==> config.mk <==
export PLATFORM = asap7
export DESIGN_NAME = rr_arb_mux
export DESIGN_NICKNAME = d
export VERILOG_FILES = /design/src/rtl/rr_arb_mux_pkg.sv /design/src/rtl/rr_arb_mux_arbiter.sv /design/src/rtl/rr_arb_mux.sv
export SDC_FILE = /design/constraint.sdc
export NUM_CORES = 1
export LEC_CHECK = 0
export ABC_CLOCK_PERIOD_IN_PS = 506
export BUFFER_PORTS_ARGS = -buffer_cell BUFx4_ASAP7_75t_R
export CELL_PAD_IN_SITES_DETAIL_PLACEMENT = 1
export CELL_PAD_IN_SITES_GLOBAL_PLACEMENT = 2
export CORE_ASPECT_RATIO = 0.6
export CORE_MARGIN = 1.2
export CORE_UTILIZATION = 26
export CORNER = TC
export CTS_BUF_LIST = BUFx16f_ASAP7_75t_R
export CTS_CLUSTER_DIAMETER = 8
export DETAILED_ROUTE_END_ITERATION = 12
export GPL_ROUTABILITY_DRIVEN = 0
export PLACE_DENSITY = 0.89
export SYNTH_ARGS = -nofsm -noshare
export SYNTH_HDL_FRONTEND = slang
export SYNTH_SLANG_ARGS = --single-unit
==> constraint.sdc <==
# times in ps, capacitances in fF
create_clock -name clk -period 506 [get_ports clk]
set_clock_uncertainty 5 [all_clocks]
set_input_delay 50.6 -clock clk [delete_from_list [all_inputs] [get_ports clk]]
set_output_delay 50.6 -clock clk [all_outputs]
set_load 2 [all_outputs]
==> src/rtl/rr_arb_mux_pkg.sv <==
// Shared constants and helpers for the round-robin arbitrated output mux.
package rr_arb_mux_pkg;

    localparam int ARB_FIXED = 0;
    localparam int ARB_RR    = 1;

    // Ceiling log2 for elaboration-time width calculations.
    function automatic int clog2(input int value);
        int r;
        int v;
        r = 0;
        for (v = value - 1; v > 0; v = v >> 1) begin
            r = r + 1;
        end
        return r;
    endfunction

    // Width of a channel index; never narrower than one bit.
    function automatic int sel_w(input int n);
        return (clog2(n) < 1) ? 1 : clog2(n);
    endfunction

endpackage

==> src/rtl/rr_arb_mux_arbiter.sv <==
// Combinational request arbiter: one-hot grant plus binary index.
// Round-robin mode searches upward from ptr with an explicit wrap so that
// non-power-of-two channel counts work; fixed mode always searches from 0.
module rr_arbiter
    import rr_arb_mux_pkg::*;
#(
    parameter int N  = 4,
    parameter int SW = 2,
    parameter int RR = ARB_RR
) (
    input  logic [N-1:0]  req,
    input  logic [SW-1:0] ptr,
    input  logic          en,
    output logic [N-1:0]  gnt,
    output logic [SW-1:0] idx
);

    // Walk the channels in priority order and grant the first requester.
    always_comb begin
        int            start;
        int            c;
        logic [SW-1:0] ci;
        logic          found;
        start = (RR == ARB_RR) ? int'(ptr) : 0;
        gnt   = '0;
        idx   = '0;
        found = 1'b0;
        c     = 0;
        ci    = '0;
        for (int k = 0; k < N; k++) begin
            c = start + k;
            if (c >= N) c = c - N;
            ci = SW'(c);
            if (en && !found && req[ci]) begin
                found   = 1'b1;
                gnt[ci] = 1'b1;
                idx     = ci;
            end
        end
    end

endmodule

==> src/rtl/rr_arb_mux.sv <==
// N-channel valid/ready multiplexer with built-in arbitration and a
// one-entry output register. Sustains one word per cycle when downstream
// is ready; a held word is dropped silently on reset.
module rr_arb_mux
    import rr_arb_mux_pkg::*;
#(
    parameter int  W  = 32,
    parameter int  N  = 4,
    parameter int  RR = ARB_RR,
    localparam int SW = sel_w(N)
) (
    input  logic           clk,
    input  logic           reset,
    input  logic [N-1:0]   in_valid,
    input  logic [N*W-1:0] in_data,
    output logic [N-1:0]   in_ready,
    output logic           out_valid,
    output logic [W-1:0]   out_data,
    output logic [SW-1:0]  out_sel,
    input  logic           out_ready
);

    logic [SW-1:0] ptr;
    logic [SW-1:0] gnt_idx;
    logic [N-1:0]  gnt;
    logic          load_ok;
    logic          any_gnt;
    logic [W-1:0]  sel_data;

    // The output register can take a word when empty or being drained.
    assign load_ok = !out_valid || out_ready;

    rr_arbiter #(
        .N  (N),
        .SW (SW),
        .RR (RR)
    ) u_arb (
        .req (in_valid),
        .ptr (ptr),
        .en  (load_ok && !reset),
        .gnt (gnt),
        .idx (gnt_idx)
    );

    // The grant is only raised when the word is actually taken.
    assign in_ready = gnt;
    assign any_gnt  = |gnt;

    // One-hot data select of the granted channel.
    always_comb begin
        sel_data = '0;
        for (int i = 0; i < N; i++) begin
            if (gnt[i]) sel_data = in_data[i*W +: W];
        end
    end

    // Output register and round-robin pointer.
    always_ff @(posedge clk) begin
        if (reset) begin
            out_valid <= 1'b0;
            out_data  <= '0;
            out_sel   <= '0;
            ptr       <= '0;
        end else if (load_ok) begin
            if (any_gnt) begin
                out_valid <= 1'b1;
                out_data  <= sel_data;
                out_sel   <= gnt_idx;
                if (RR == ARB_RR) begin
                    ptr <= (gnt_idx == SW'(N - 1)) ? '0 : gnt_idx + SW'(1);
                end
            end else begin
                out_valid <= 1'b0;
            end
        end
    end

endmodule

==> asap7_excerpts/config.mk <==
# From asap7/config.mk (excerpt)
# A value set with ?= is a default, which the design's own settings replace.
export DONT_USE_CELLS          = *x1p*_ASAP7* *xp*_ASAP7*
export DONT_USE_CELLS          += SDF* ICG*
export MIN_ROUTING_LAYER       ?= M2
export MIN_CLK_ROUTING_LAYER   ?= M4
export MAX_ROUTING_LAYER       ?= M7
==> asap7_excerpts/tech.lef <==
# From asap7/lef/asap7_tech_1x_201209.lef (excerpt)
LAYER M1
  TYPE ROUTING ;
  DIRECTION VERTICAL ;
  PITCH 0.036 ;
  WIDTH 0.018 ;
END M1
LAYER M2
  TYPE ROUTING ;
  DIRECTION HORIZONTAL ;
  WIDTH 0.018 ;
  PITCH 0.045 0.036 ;
END M2
LAYER M3
  TYPE ROUTING ;
  DIRECTION VERTICAL ;
  PITCH 0.036 ;
  WIDTH 0.018 ;
END M3
LAYER M4
  TYPE ROUTING ;
  DIRECTION HORIZONTAL ;
  PITCH 0.048 ;
  WIDTH 0.024 ;
END M4
LAYER M5
  TYPE ROUTING ;
  DIRECTION VERTICAL ;
  PITCH 0.048 ;
  WIDTH 0.024 ;
END M5
LAYER M6
  TYPE ROUTING ;
  DIRECTION HORIZONTAL ;
  PITCH 0.064 ;
  WIDTH 0.032 ;
END M6
LAYER M7
  TYPE ROUTING ;
  DIRECTION VERTICAL ;
  PITCH 0.064 ;
  WIDTH 0.032 ;
  TYPE ROUTING ;
  DIRECTION VERTICAL ;
END M7
# From asap7/lef/asap7sc7p5t_28_R_1x_220121a.lef (excerpt)
SITE asap7sc7p5t
  CLASS CORE ;
  SIZE 0.054 BY 0.270 ;
END asap7sc7p5t
==> asap7_excerpts/setRC.tcl <==
# From asap7/setRC.tcl (excerpt)
# Resistance in kohm and capacitance in fF, per um of wire. Final timing uses extracted values instead.
set_layer_rc -layer M2 -resistance 4.62311E-02 -capacitance 1.84542E-01
set_layer_rc -layer M3 -resistance 3.63251E-02 -capacitance 1.53955E-01
set_layer_rc -layer M4 -resistance 2.03083E-02 -capacitance 1.89434E-01
set_layer_rc -layer M5 -resistance 1.93005E-02 -capacitance 1.71593E-01
set_layer_rc -layer M6 -resistance 1.18619E-02 -capacitance 1.76146E-01
set_layer_rc -layer M7 -resistance 1.25311E-02 -capacitance 1.47030E-01
set_wire_rc -signal -resistance 3.23151E-02 -capacitance 1.73323E-01
set_wire_rc -clock -resistance 5.13971E-02 -capacitance 1.44549E-01
==> asap7_excerpts/cells.lib <==
/* An excerpt, not the whole library; the values are those that the flow read. It holds, for a
   selection of cell families, the type with the most instances after synthesis (run 1). Some cells
   of the worst setup path after layout (run 1) are included. Delay tables are given for some arcs
   of that path, cut to the rows and columns near its slews and loads. Where several tables fit an
   arc's edges, the slowest sets its delay; tables that set no delay on this path are left out. The
   other tables are samples, cut to their first index points. All files have the units and
   conditions of the first. Everything else is left out. */
/* asap7/lib/NLDM/asap7sc7p5t_INVBUF_RVT_TT_nldm_220122.lib.gz */
library (asap7sc7p5t_INVBUF_RVT_TT_nldm_211120) {
  delay_model : table_lookup;
  capacitive_load_unit (1,ff);
  leakage_power_unit : "1pW";
  time_unit : "1ps";
  voltage_unit : "1V";
  nom_temperature : 25;
  nom_voltage : 0.7;
  operating_conditions (PVT_0P7V_25C) {
    process : 1;
    temperature : 25;
    voltage : 0.7;
  }
  lu_table_template (delay_template_7x7_x1) {
    variable_1 : input_net_transition;
    variable_2 : total_output_net_capacitance;
  }
  cell (BUFx3_ASAP7_75t_R) {
    area : 0.08748;
    pin (Y) {
      direction : output;
      function : "A";
      timing () {
        related_pin : "A";
        timing_sense : positive_unate;
        timing_type : combinational;
        cell_fall (delay_template_7x7_x1) {
          index_1 ("10, 20, 40, 80");
          index_2 ("11.52, 23.04");
          values ( \
            "30.9962, 43.6936", \
            "34.4761, 47.1618", \
            "41.1153, 53.6814", \
            "50.3196, 63.009" \
          );
        }
      }
    }
    pin (A) {
      direction : input;
      capacitance : 0.62959;
    }
  }
  cell (INVx1_ASAP7_75t_R) {
    area : 0.04374;
    leakage_power () {
      value : 51.1588;
    }
    pin (Y) {
      direction : output;
      function : "!A";
      timing () {
        related_pin : "A";
        timing_sense : negative_unate;
        timing_type : combinational;
        cell_fall (delay_template_7x7_x1) {
          index_1 ("40, 80");
          index_2 ("2.88, 5.76");
          values ( \
            "24.5832, 35.049", \
            "33.1966, 47.1425" \
          );
        }
      }
    }
    pin (A) {
      direction : input;
      capacitance : 0.619928;
    }
  }
}
/* asap7/lib/NLDM/asap7sc7p5t_OA_RVT_TT_nldm_211120.lib.gz */
library (asap7sc7p5t_OA_RVT_TT_nldm_211120) {
  lu_table_template (delay_template_7x7_x1) {
    variable_1 : input_net_transition;
    variable_2 : total_output_net_capacitance;
  }
  cell (OA211x2_ASAP7_75t_R) {
    area : 0.11664;
    leakage_power () {
      value : 158.446;
    }
    pin (Y) {
      direction : output;
      function : "(A1 * B * C) + (A2 * B * C)";
    }
    pin (A1) {
      direction : input;
      capacitance : 0.488092;
    }
    pin (A2) {
      direction : input;
      capacitance : 0.516908;
    }
    pin (B) {
      direction : input;
      capacitance : 0.393812;
    }
    pin (C) {
      direction : input;
      capacitance : 0.404454;
    }
  }
  cell (OA22x2_ASAP7_75t_R) {
    area : 0.1458;
    pin (Y) {
      direction : output;
      function : "(A1 * B1) + (A1 * B2) + (A2 * B1) + (A2 * B2)";
      timing () {
        related_pin : "B2";
        timing_sense : positive_unate;
        timing_type : combinational;
        when : "(A1 * !A2 * !B1)";
        cell_rise (delay_template_7x7_x1) {
          index_1 ("20, 40");
          index_2 ("2.88, 5.76, 11.52");
          values ( \
            "29.1551, 35.5303, 47.2971", \
            "33.2788, 39.7027, 51.4988" \
          );
        }
      }
    }
    pin (A1) {
      direction : input;
      capacitance : 0.547235;
    }
    pin (A2) {
      direction : input;
      capacitance : 0.585863;
    }
    pin (B1) {
      direction : input;
      capacitance : 0.500152;
    }
    pin (B2) {
      direction : input;
      capacitance : 0.554659;
    }
  }
}
/* asap7/lib/NLDM/asap7sc7p5t_SEQ_RVT_TT_nldm_220123.lib */
library (asap7sc7p5t_SEQ_RVT_TT_nldm_220123) {
  lu_table_template (delay_template_7x7) {
    variable_1 : input_net_transition;
    variable_2 : total_output_net_capacitance;
  }
  power_lut_template (passive_power_template_7x1) {
    variable_1 : input_transition_time;
  }
  cell (DFFHQNx1_ASAP7_75t_R) {
    area : 0.2916;
    leakage_power () {
      value : 229.737;
    }
    pin (QN) {
      direction : output;
      function : "IQN";
    }
    pin (CLK) {
      direction : input;
      capacitance : 0.474736;
      internal_power () {
        when : "(!D * !QN)";
        fall_power (passive_power_template_7x1) {
          index_1 ("5, 10");
          values ( \
            "0.573837, 0.570405" \
          );
        }
      }
    }
    pin (D) {
      direction : input;
      capacitance : 0.558822;
    }
    ff (IQN,IQNN) {
      clocked_on : "CLK";
      next_state : "!D";
    }
  }
  cell (DFFHQNx2_ASAP7_75t_R) {
    area : 0.30618;
    pin (QN) {
      direction : output;
      function : "IQN";
      timing () {
        related_pin : "CLK";
        timing_sense : non_unate;
        timing_type : rising_edge;
        cell_rise (delay_template_7x7) {
          index_1 ("5, 10, 20");
          index_2 ("2.88, 5.76, 11.52");
          values ( \
            "59.7977, 68.7304, 83.0843", \
            "61.5686, 70.4949, 84.8516", \
            "64.8046, 73.7333, 88.09" \
          );
        }
      }
    }
    pin (CLK) {
      direction : input;
      capacitance : 0.474859;
    }
    pin (D) {
      direction : input;
      capacitance : 0.559029;
    }
    ff (IQN,IQNN) {
      clocked_on : "CLK";
      next_state : "!D";
    }
  }
}
/* asap7/lib/NLDM/asap7sc7p5t_SIMPLE_RVT_TT_nldm_211120.lib.gz */
library (asap7sc7p5t_SIMPLE_RVT_TT_nldm_211120) {
  cell (NAND2x1_ASAP7_75t_R) {
    area : 0.08748;
    leakage_power () {
      value : 91.2355;
    }
    pin (Y) {
      direction : output;
      function : "(!A) + (!B)";
    }
    pin (A) {
      direction : input;
      capacitance : 0.990183;
    }
    pin (B) {
      direction : input;
      capacitance : 0.990331;
    }
  }
}
Use of the excerpt's cells after synthesis (run 1)

Cells by type:

| cell type                     | number | total area (um^2) |
|---|---|---|
| INVx1                         | 41     | 1.793 |
| OA211x2                       | 39     | 4.549 |
| NAND2x1                       | 39     | 3.412 |
| DFFHQNx1                      | 37     | 10.789 |
| BUFx3                         | 4      | 0.350 |
| OA22x2                        | 1      | 0.146 |
| types not in the excerpt (24) | 136    | 16.271 |
| total                         | 297    | 37.310 |

Cell delays on the worst setup path of the routed design (run 1)

Loads are pin plus wire capacitance. Wire resistance can move a delay away from a plain table lookup.

Path type: flip-flop to output port
Clock arrival at the launching flip-flop: 39.5 ps

Arcs:

| cell type | pins    | transitions | input wire delay (ps) | input slew (ps) | load (fF) | cell delay (ps) |
|---|---|---|---|---|---|---|
| DFFHQNx2  | CLK->QN | rise->rise  | 0.0                   | 10.0            | 7.46      | 73.8 |
| INVx1     | A->Y    | rise->fall  | 2.2                   | 51.3            | 4.33      | 32.6 |
| OA211x2   | C->Y    | fall->fall  | 0.3                   | 41.3            | 3.44      | 55.4 |
| OA221x2   | B2->Y   | fall->fall  | 0.2                   | 22.7            | 5.58      | 46.5 |
| NAND2x2   | A->Y    | fall->rise  | 0.5                   | 28.6            | 4.12      | 24.1 |
| OA22x2    | B2->Y   | rise->rise  | 0.3                   | 29.1            | 4.76      | 35.0 |
| AOI221x1  | C->Y    | rise->fall  | 0.2                   | 27.1            | 1.37      | 20.7 |
| BUFx3     | A->Y    | fall->fall  | 0.1                   | 32.9            | 18.66     | 41.0 |
| BUFx4     | A->Y    | fall->fall  | 11.8                  | 62.9            | 2.37      | 45.1 |

Arrival time: 429.8 ps
Required time: 450.4 ps
Path slack: 20.6 ps

==> results of run 1 <==
-- stage by stage --
stage	total power (µW)	hold slack (ps)	setup WS, ps	cell area [µm²]	instances
after floorplan	655	40.3	115	37.3	297
after global placement	807	68.1	47.4	56.0	524
after detailed placement	812	68.0	36.0	56.0	524
after CTS	918	24.4	11.6	57.7	531
after global routing	956	25.0	2.92	57.9	533
final	914	26.1	20.6	57.9	533
-- sequential cells by signal (all words and copies together) (netlist names) --
register / count
out_data: 32
out_sel: 2
out_valid: 1
ptr: 2
-- per-layer routing --
metal / wire length [µm] / vias to the layer above / global-route usage / part of all wire
M5: 83 / 0 / 0.0265 / 0.061
M2: 575 / 1972 / 0.185 / 0.43
M7: 0 / - / 0 / 0
M1: - / 1454 / - / -
M3: 480 / 303 / 0.120 / 0.36
M6: 0 / 0 / 0 / 0
M4: 210 / 79 / 0.0566 / 0.16
-- Yosys cell counts (all sizes together) --
library cell / count
OA211: 39
OA21: 9
OR2: 2
DFFHQN: 37
AND2: 4
AO221: 32
NAND2: 40
AO22: 33
OR3: 2
OA22: 1
AO211: 1
AOI22: 1
AOI21: 5
AO21: 6
AND4: 4
INV: 42
AOI211: 2
BUF: 25
XOR2: 1
OAI21: 3
NOR2: 4
AND3: 1
OR4: 1
OA221: 1
AOI221: 1
-- final cells by class --
type | instances | share of cell area
multi-input cells | 193 | 0.390
repair buffers | 188 | 0.328
flip-flops and latches | 37 | 0.187
well taps | 66 | 0.0332
inverters | 42 | 0.0320
clock buffers | 5 | 0.0277
clock inverters | 2 | 0.00176
-- power by group --
group          internal (µW)  switching (µW)  total, µW
Clock                   69.0            35.9        105
Sequential               178            33.9        211
Combinational            318             280        598
-- critical path, stage by stage, from the launching register on --
cell and delay, ps:
DFFHQNx2 74, INVx1 33, OA211x2 55, OA221x2 46, NAND2x2 24, OA22x2 35
AOI221x1 21, BUFx3 41, BUFx4 45
-- worst min-delay path by stage --
stage               start    endpoint  slack (ps)
6_report            reset   out_valid          26
5_1_grt             reset  out_sel[1]          25
4_1_cts             reset   out_valid          24
3_5_place_dp   out_sel[1]  out_sel[1]          68
3_3_place_gp    out_valid   out_valid          68
2_1_floorplan       reset  out_sel[1]          40
-- timing repair --
item	in CTS	in global routing
endpoints found under the setup margin	1	1
resized for setup	1	1
setup buffers	0	2
-- kinds of logic after synthesis --
| group | count (synthesis) | share of synthesized area |
|---|---|---|
| AO/OA/AOI/OAI | 134 | 0.462 |
| AND/OR/NAND/NOR | 58 | 0.140 |
| XOR/XNOR | 1 | 0.00430 |
| buffers and inverters | 67 | 0.105 |
| flip-flops | 37 | 0.289 |
==> impl_metrics.ini, run 1 <==
[outcome]
outcome = finished, final reports clean

[finish]
final_common_cell = BUFx4
layout-drive-gt1-share = 0.548
mostFrequentLayoutCells = 173 x BUFx4, 42 x INVx1, 39 x NAND2x1, 39 x OA211x2, 35 x DFFHQNx1
antennaDiodeCount = 0
multi_input_area_um2 = 22.6
nFillCells = 868
seq_area_um2 = 10.8
area_delta_synth_final_pct = 55.3
final_util = 0.422
layout.nets = 602

[sta]
period_needed_ps = 485
fin_crit_sh = 0.959
slew_viol_final = 0
finalSetupTns_ps = 0
finalSetupViolCount = 0
final_hold_viol_count = 0
rsz0062_at_grt = no
fmax_mhz = 2060
maxSlewHeadroom = 0.638
tightest_slew_ps = 116

[setup_path]
cp.arrival_ps = 430
worstSetupPathType = flip-flop to primary output
critPathCaptureType = primary output
reg2reg_slack_ps = 65
worst_setup_path_start_kind = flip-flop
regToRegStartpoint = ptr[1]
startpoint = ptr[1]
crit_fanout = 24
required_ps = 450
critical_path.endpoint = in_ready[3]
rr_worst_depth = 9
r2r_end = out_data[29]

[drt]
drt_pass1_iterations = 4
ant_nets = 0
viasPerCell = 7.14
routed_wl_um = 1350
avgRoutedWirePerCell_um = 2.53
drtIter0Drc = 140
route.detailed.drc = 0
vias = 3808

[global_route]
grt_pass1_vias = 3775
grt_overflow = 0
grt_pass1_wl_um = 2060
grt_max_degree = 33
track_usage = 0.0783

[synthesis]
ys_seq_elements = 37
yosysTopAreaCell = DFFHQNx1
syn_nets = 432
synth_area_um2 = 37.3
yosysSeqAreaShare = 0.289
syn_inst = 297
ys_types = 30
synth_area_leaders = DFFHQNx1 29%, AO221x1 13%, OA211x2 12%
synth_top_area_frac = 0.289
syn_avg_cell_area_um2 = 0.126
ys_warn_count = 1

[run]
drv_cap = 0

[clock_network]
tritoncts = done
cts-root-buf = BUFx16f
numCtsBuffers = 5
clk_pin_slew_worst_paths_ps = 10
insertion_delay_ps = 40
cts_hold_buf = 0
htreeDepth = 2
clock-sinks = 37
clockBufferDepth = 2

[pwr]
power.density_nw_per_um2 = 15800
p_leak_uw = 0.0521
irDropWorstVdd_v = 0.00549

[floorplan]
rows = 33
io_pins = 174
initial_core_util = 0.272
die_x_um = 17.9
die-area_um2 = 209
die_h_um = 11.7
core_um2 = 137

[place]
hpwl_um = 1100
port_buffers = 173

[hold_path]
whs_path_depth = 2
hold_class = input pin to flip-flop
No activity file was read; power rests on OpenSTA's default activity.
==> run 2: changes to the inputs <==
- CORE_UTILIZATION: 26 -> 27
- SLEW_MARGIN: default -> 10
- SYNTH_HIERARCHICAL: default -> 1
- SYNTH_MINIMUM_KEEP_SIZE: default -> 0
==> run 2 against run 1 <==
Effect of this change:
- cell count increased by 28%
- highest routed layer unchanged
- sequential power decreased by 18%
- critical path type is now flip-flop to flip-flop
- maximum frequency decreased by 2.8%
==> impl_metrics.ini, run 2 <==
[drt]
m4_length_um = 258
route.detailed.drc = 0
m3_length_um = 638
avgRoutedWirePerCell_um = 2.38
drtIter0Drc = 137
drt_pass1_iterations = 4
routed_wl_um = 1620
m2_length_um = 675
ant_nets = 0
viasPerCell = 6.79
vias = 4629

[place]
dp_cells = 674
port_buffers = 173
post_dp_cell_area_um2 = 65.4
hpwl_um = 1300

[synthesis]
ys_async_sr_fraction = 0
synth-adder-area-share = 0
yosysSeqAreaShare = 0.226
syn_avg_cell_area_um2 = 0.106
synth_top_area_frac = 0.226
yosysTopAreaCell = DFFHQNx1
syn_nets = 587
synth_most_common_cell = INVx1
synth-compound-area-share = 0.344
yosys-top-cells-count = 108 x INVx1, 71 x NAND2x1, 40 x OA211x2
syn_inst = 452
ys_seq_elements = 37
ys_warn_count = 33
synth_comb_area_leader = compound AO/OA/AOI/OAI gates
synth_xor_area_frac = 0.00335
synth_area_um2 = 47.8
synth_flop_cell = DFFHQNx1
ys_types = 33
synth-simple-area-share = 0.254
synth_area_leaders = DFFHQNx1 23%, NAND2x1 13%, INVx1 9.9%

[setup_path]
critPathCaptureType = flip-flop
worstSetupPathType = flip-flop to flip-flop
required_ps = 527
cp.arrival_ps = 520
worst_setup_path_start_kind = flip-flop
crit_fanout = 65

[finish]
instances_no_fill = 682
final_common_cell = BUFx4
area_delta_synth_final_pct = 40.6
antennaDiodeCount = 0
largest_register = out_data
final_util = 0.393
reg.largest.list = out_data (32), out_sel (2), ptr (2)
layout-drive-gt1-share = 0.428
final_area_um2 = 67.2
largest_register_ff_count = 32
layout.nets = 742
mostFrequentLayoutCells = 173 x BUFx4, 109 x INVx1, 71 x NAND2x1
nFillCells = 1118

[floorplan]
initial_core_util = 0.280
rows = 37
die-area_um2 = 249
io_pins = 174
die_x_um = 19.6
core_um2 = 171
die_h_um = 12.7

[pwr]
irDropWorstVdd_v = 0.00290
power.density_nw_per_um2 = 11800
p_leak_uw = 0.0642

[sta]
period_needed_ps = 499
fmax_mhz = 2000
finalSetupViolCount = 0
slew_viol_final = 0
fin_crit_sh = 0.986
rsz0062_at_grt = no
final_hold_viol_count = 0
tightest_slew_ps = 183
maxSlewHeadroom = 0.428
finalSetupTns_ps = 0

[clock_network]
clock-sinks = 37
tritoncts = done
numCtsBuffers = 5
cts_resized = 0
insertion_delay_ps = 40
postCtsSetupRepairBufs = 0
cts_hold_buf = 0
htreeDepth = 2
clockBufferDepth = 2
cts-root-buf = BUFx16f
clk_pin_slew_worst_paths_ps = 11

[global_route]
grt_max_degree = 66
grt_overflow = 0
grt_pass1_wl_um = 2470
track_usage = 0.0774
grt_pass1_vias = 4623

[hold_path]
hold_class = input pin to flip-flop

[run]
drv_cap = 0

[outcome]
outcome = finished, final reports clean
## run 2: changes by cell type in the layout (fill, tap and decap cells not counted), sizes merged, moves of 2 or more
cell   before  now
NOR2        4    9
AOI21       5    3
INV        44  112
OR2         2    4
BUF       193  191
OAI21       3   33
AND3        1    3
AND4        4    6
AND2        4    6
AO32        0    3
AO22       33    1
NAND2      40   72
OR3         2   34
## run 2: path summary, 6_finish.rpt
kind / start / endpoint / slack [ps] / depth (start not counted)
hold / removal: out_ready / out_sel[0] / 48 / 4
setup reg to reg: ptr[0] / out_data[4] / 7 / 10
hold reg to reg: out_data[28] / out_data[28] / 58 / 2
setup / recovery: ptr[0] / out_data[4] / 7 / 10
## run 2: layout make-up
class	count	area, µm²	share of cell area
multi-input cells	268	28.7	0.428
repair buffers	186	19.0	0.282
flip-flops and latches	37	10.8	0.161
inverters	109	4.78	0.0712
well taps	74	2.16	0.0321
clock buffers	5	1.60	0.0239
clock inverters	3	0.160	0.00239
## run 2: cell families (layout without fill, tap and decap cells)
logic type	Yosys count	in the layout
compound gates	131	131
xor+xnor	1	1
buf+inv	147	303
flops	37	37
simple gates	136	136
## run 2: metal layers
metal	vias up	part of all wire	GRT usage
M7	-	0	0
M6	0	0	0
M5	0	0.031	0.0146
M2	2392	0.42	0.181
M4	75	0.16	0.0568
M1	1820	-	-
M3	342	0.39	0.130
## run 2: power breakdown
part | internal (µW) | switching, µW | leakage (µW)
Sequential | 154 | 19.2 | 0.00822
Combinational | 255 | 261 | 0.0533
Clock | 69.5 | 36.9 | 0.00269
Total | 479 | 317 | 0.0642
## run 2: through the flow
step / setup slack (ps) / total power [µW] / hold slack (ps)
detailed placement: 18.1 / 693 / 57.7
CTS: 21.9 / 801 / 46.4
global route: 3.51 / 828 / 48.5
finish: 6.89 / 796 / 48.2
global placement: 31.1 / 687 / 57.7
floorplan: 53.1 / 582 / 56.3
## run 2: worst max-delay path: stages (launching register included)
cell	delay, ps
DFFHQNx1	47
INVx1	37
INVx2	36
OA211x2	57
OA221x2	43
OR2x2	25
OA211x2	41
BUFx6f	35
OA211x2	59
AO221x1	35
OAI21x1	14
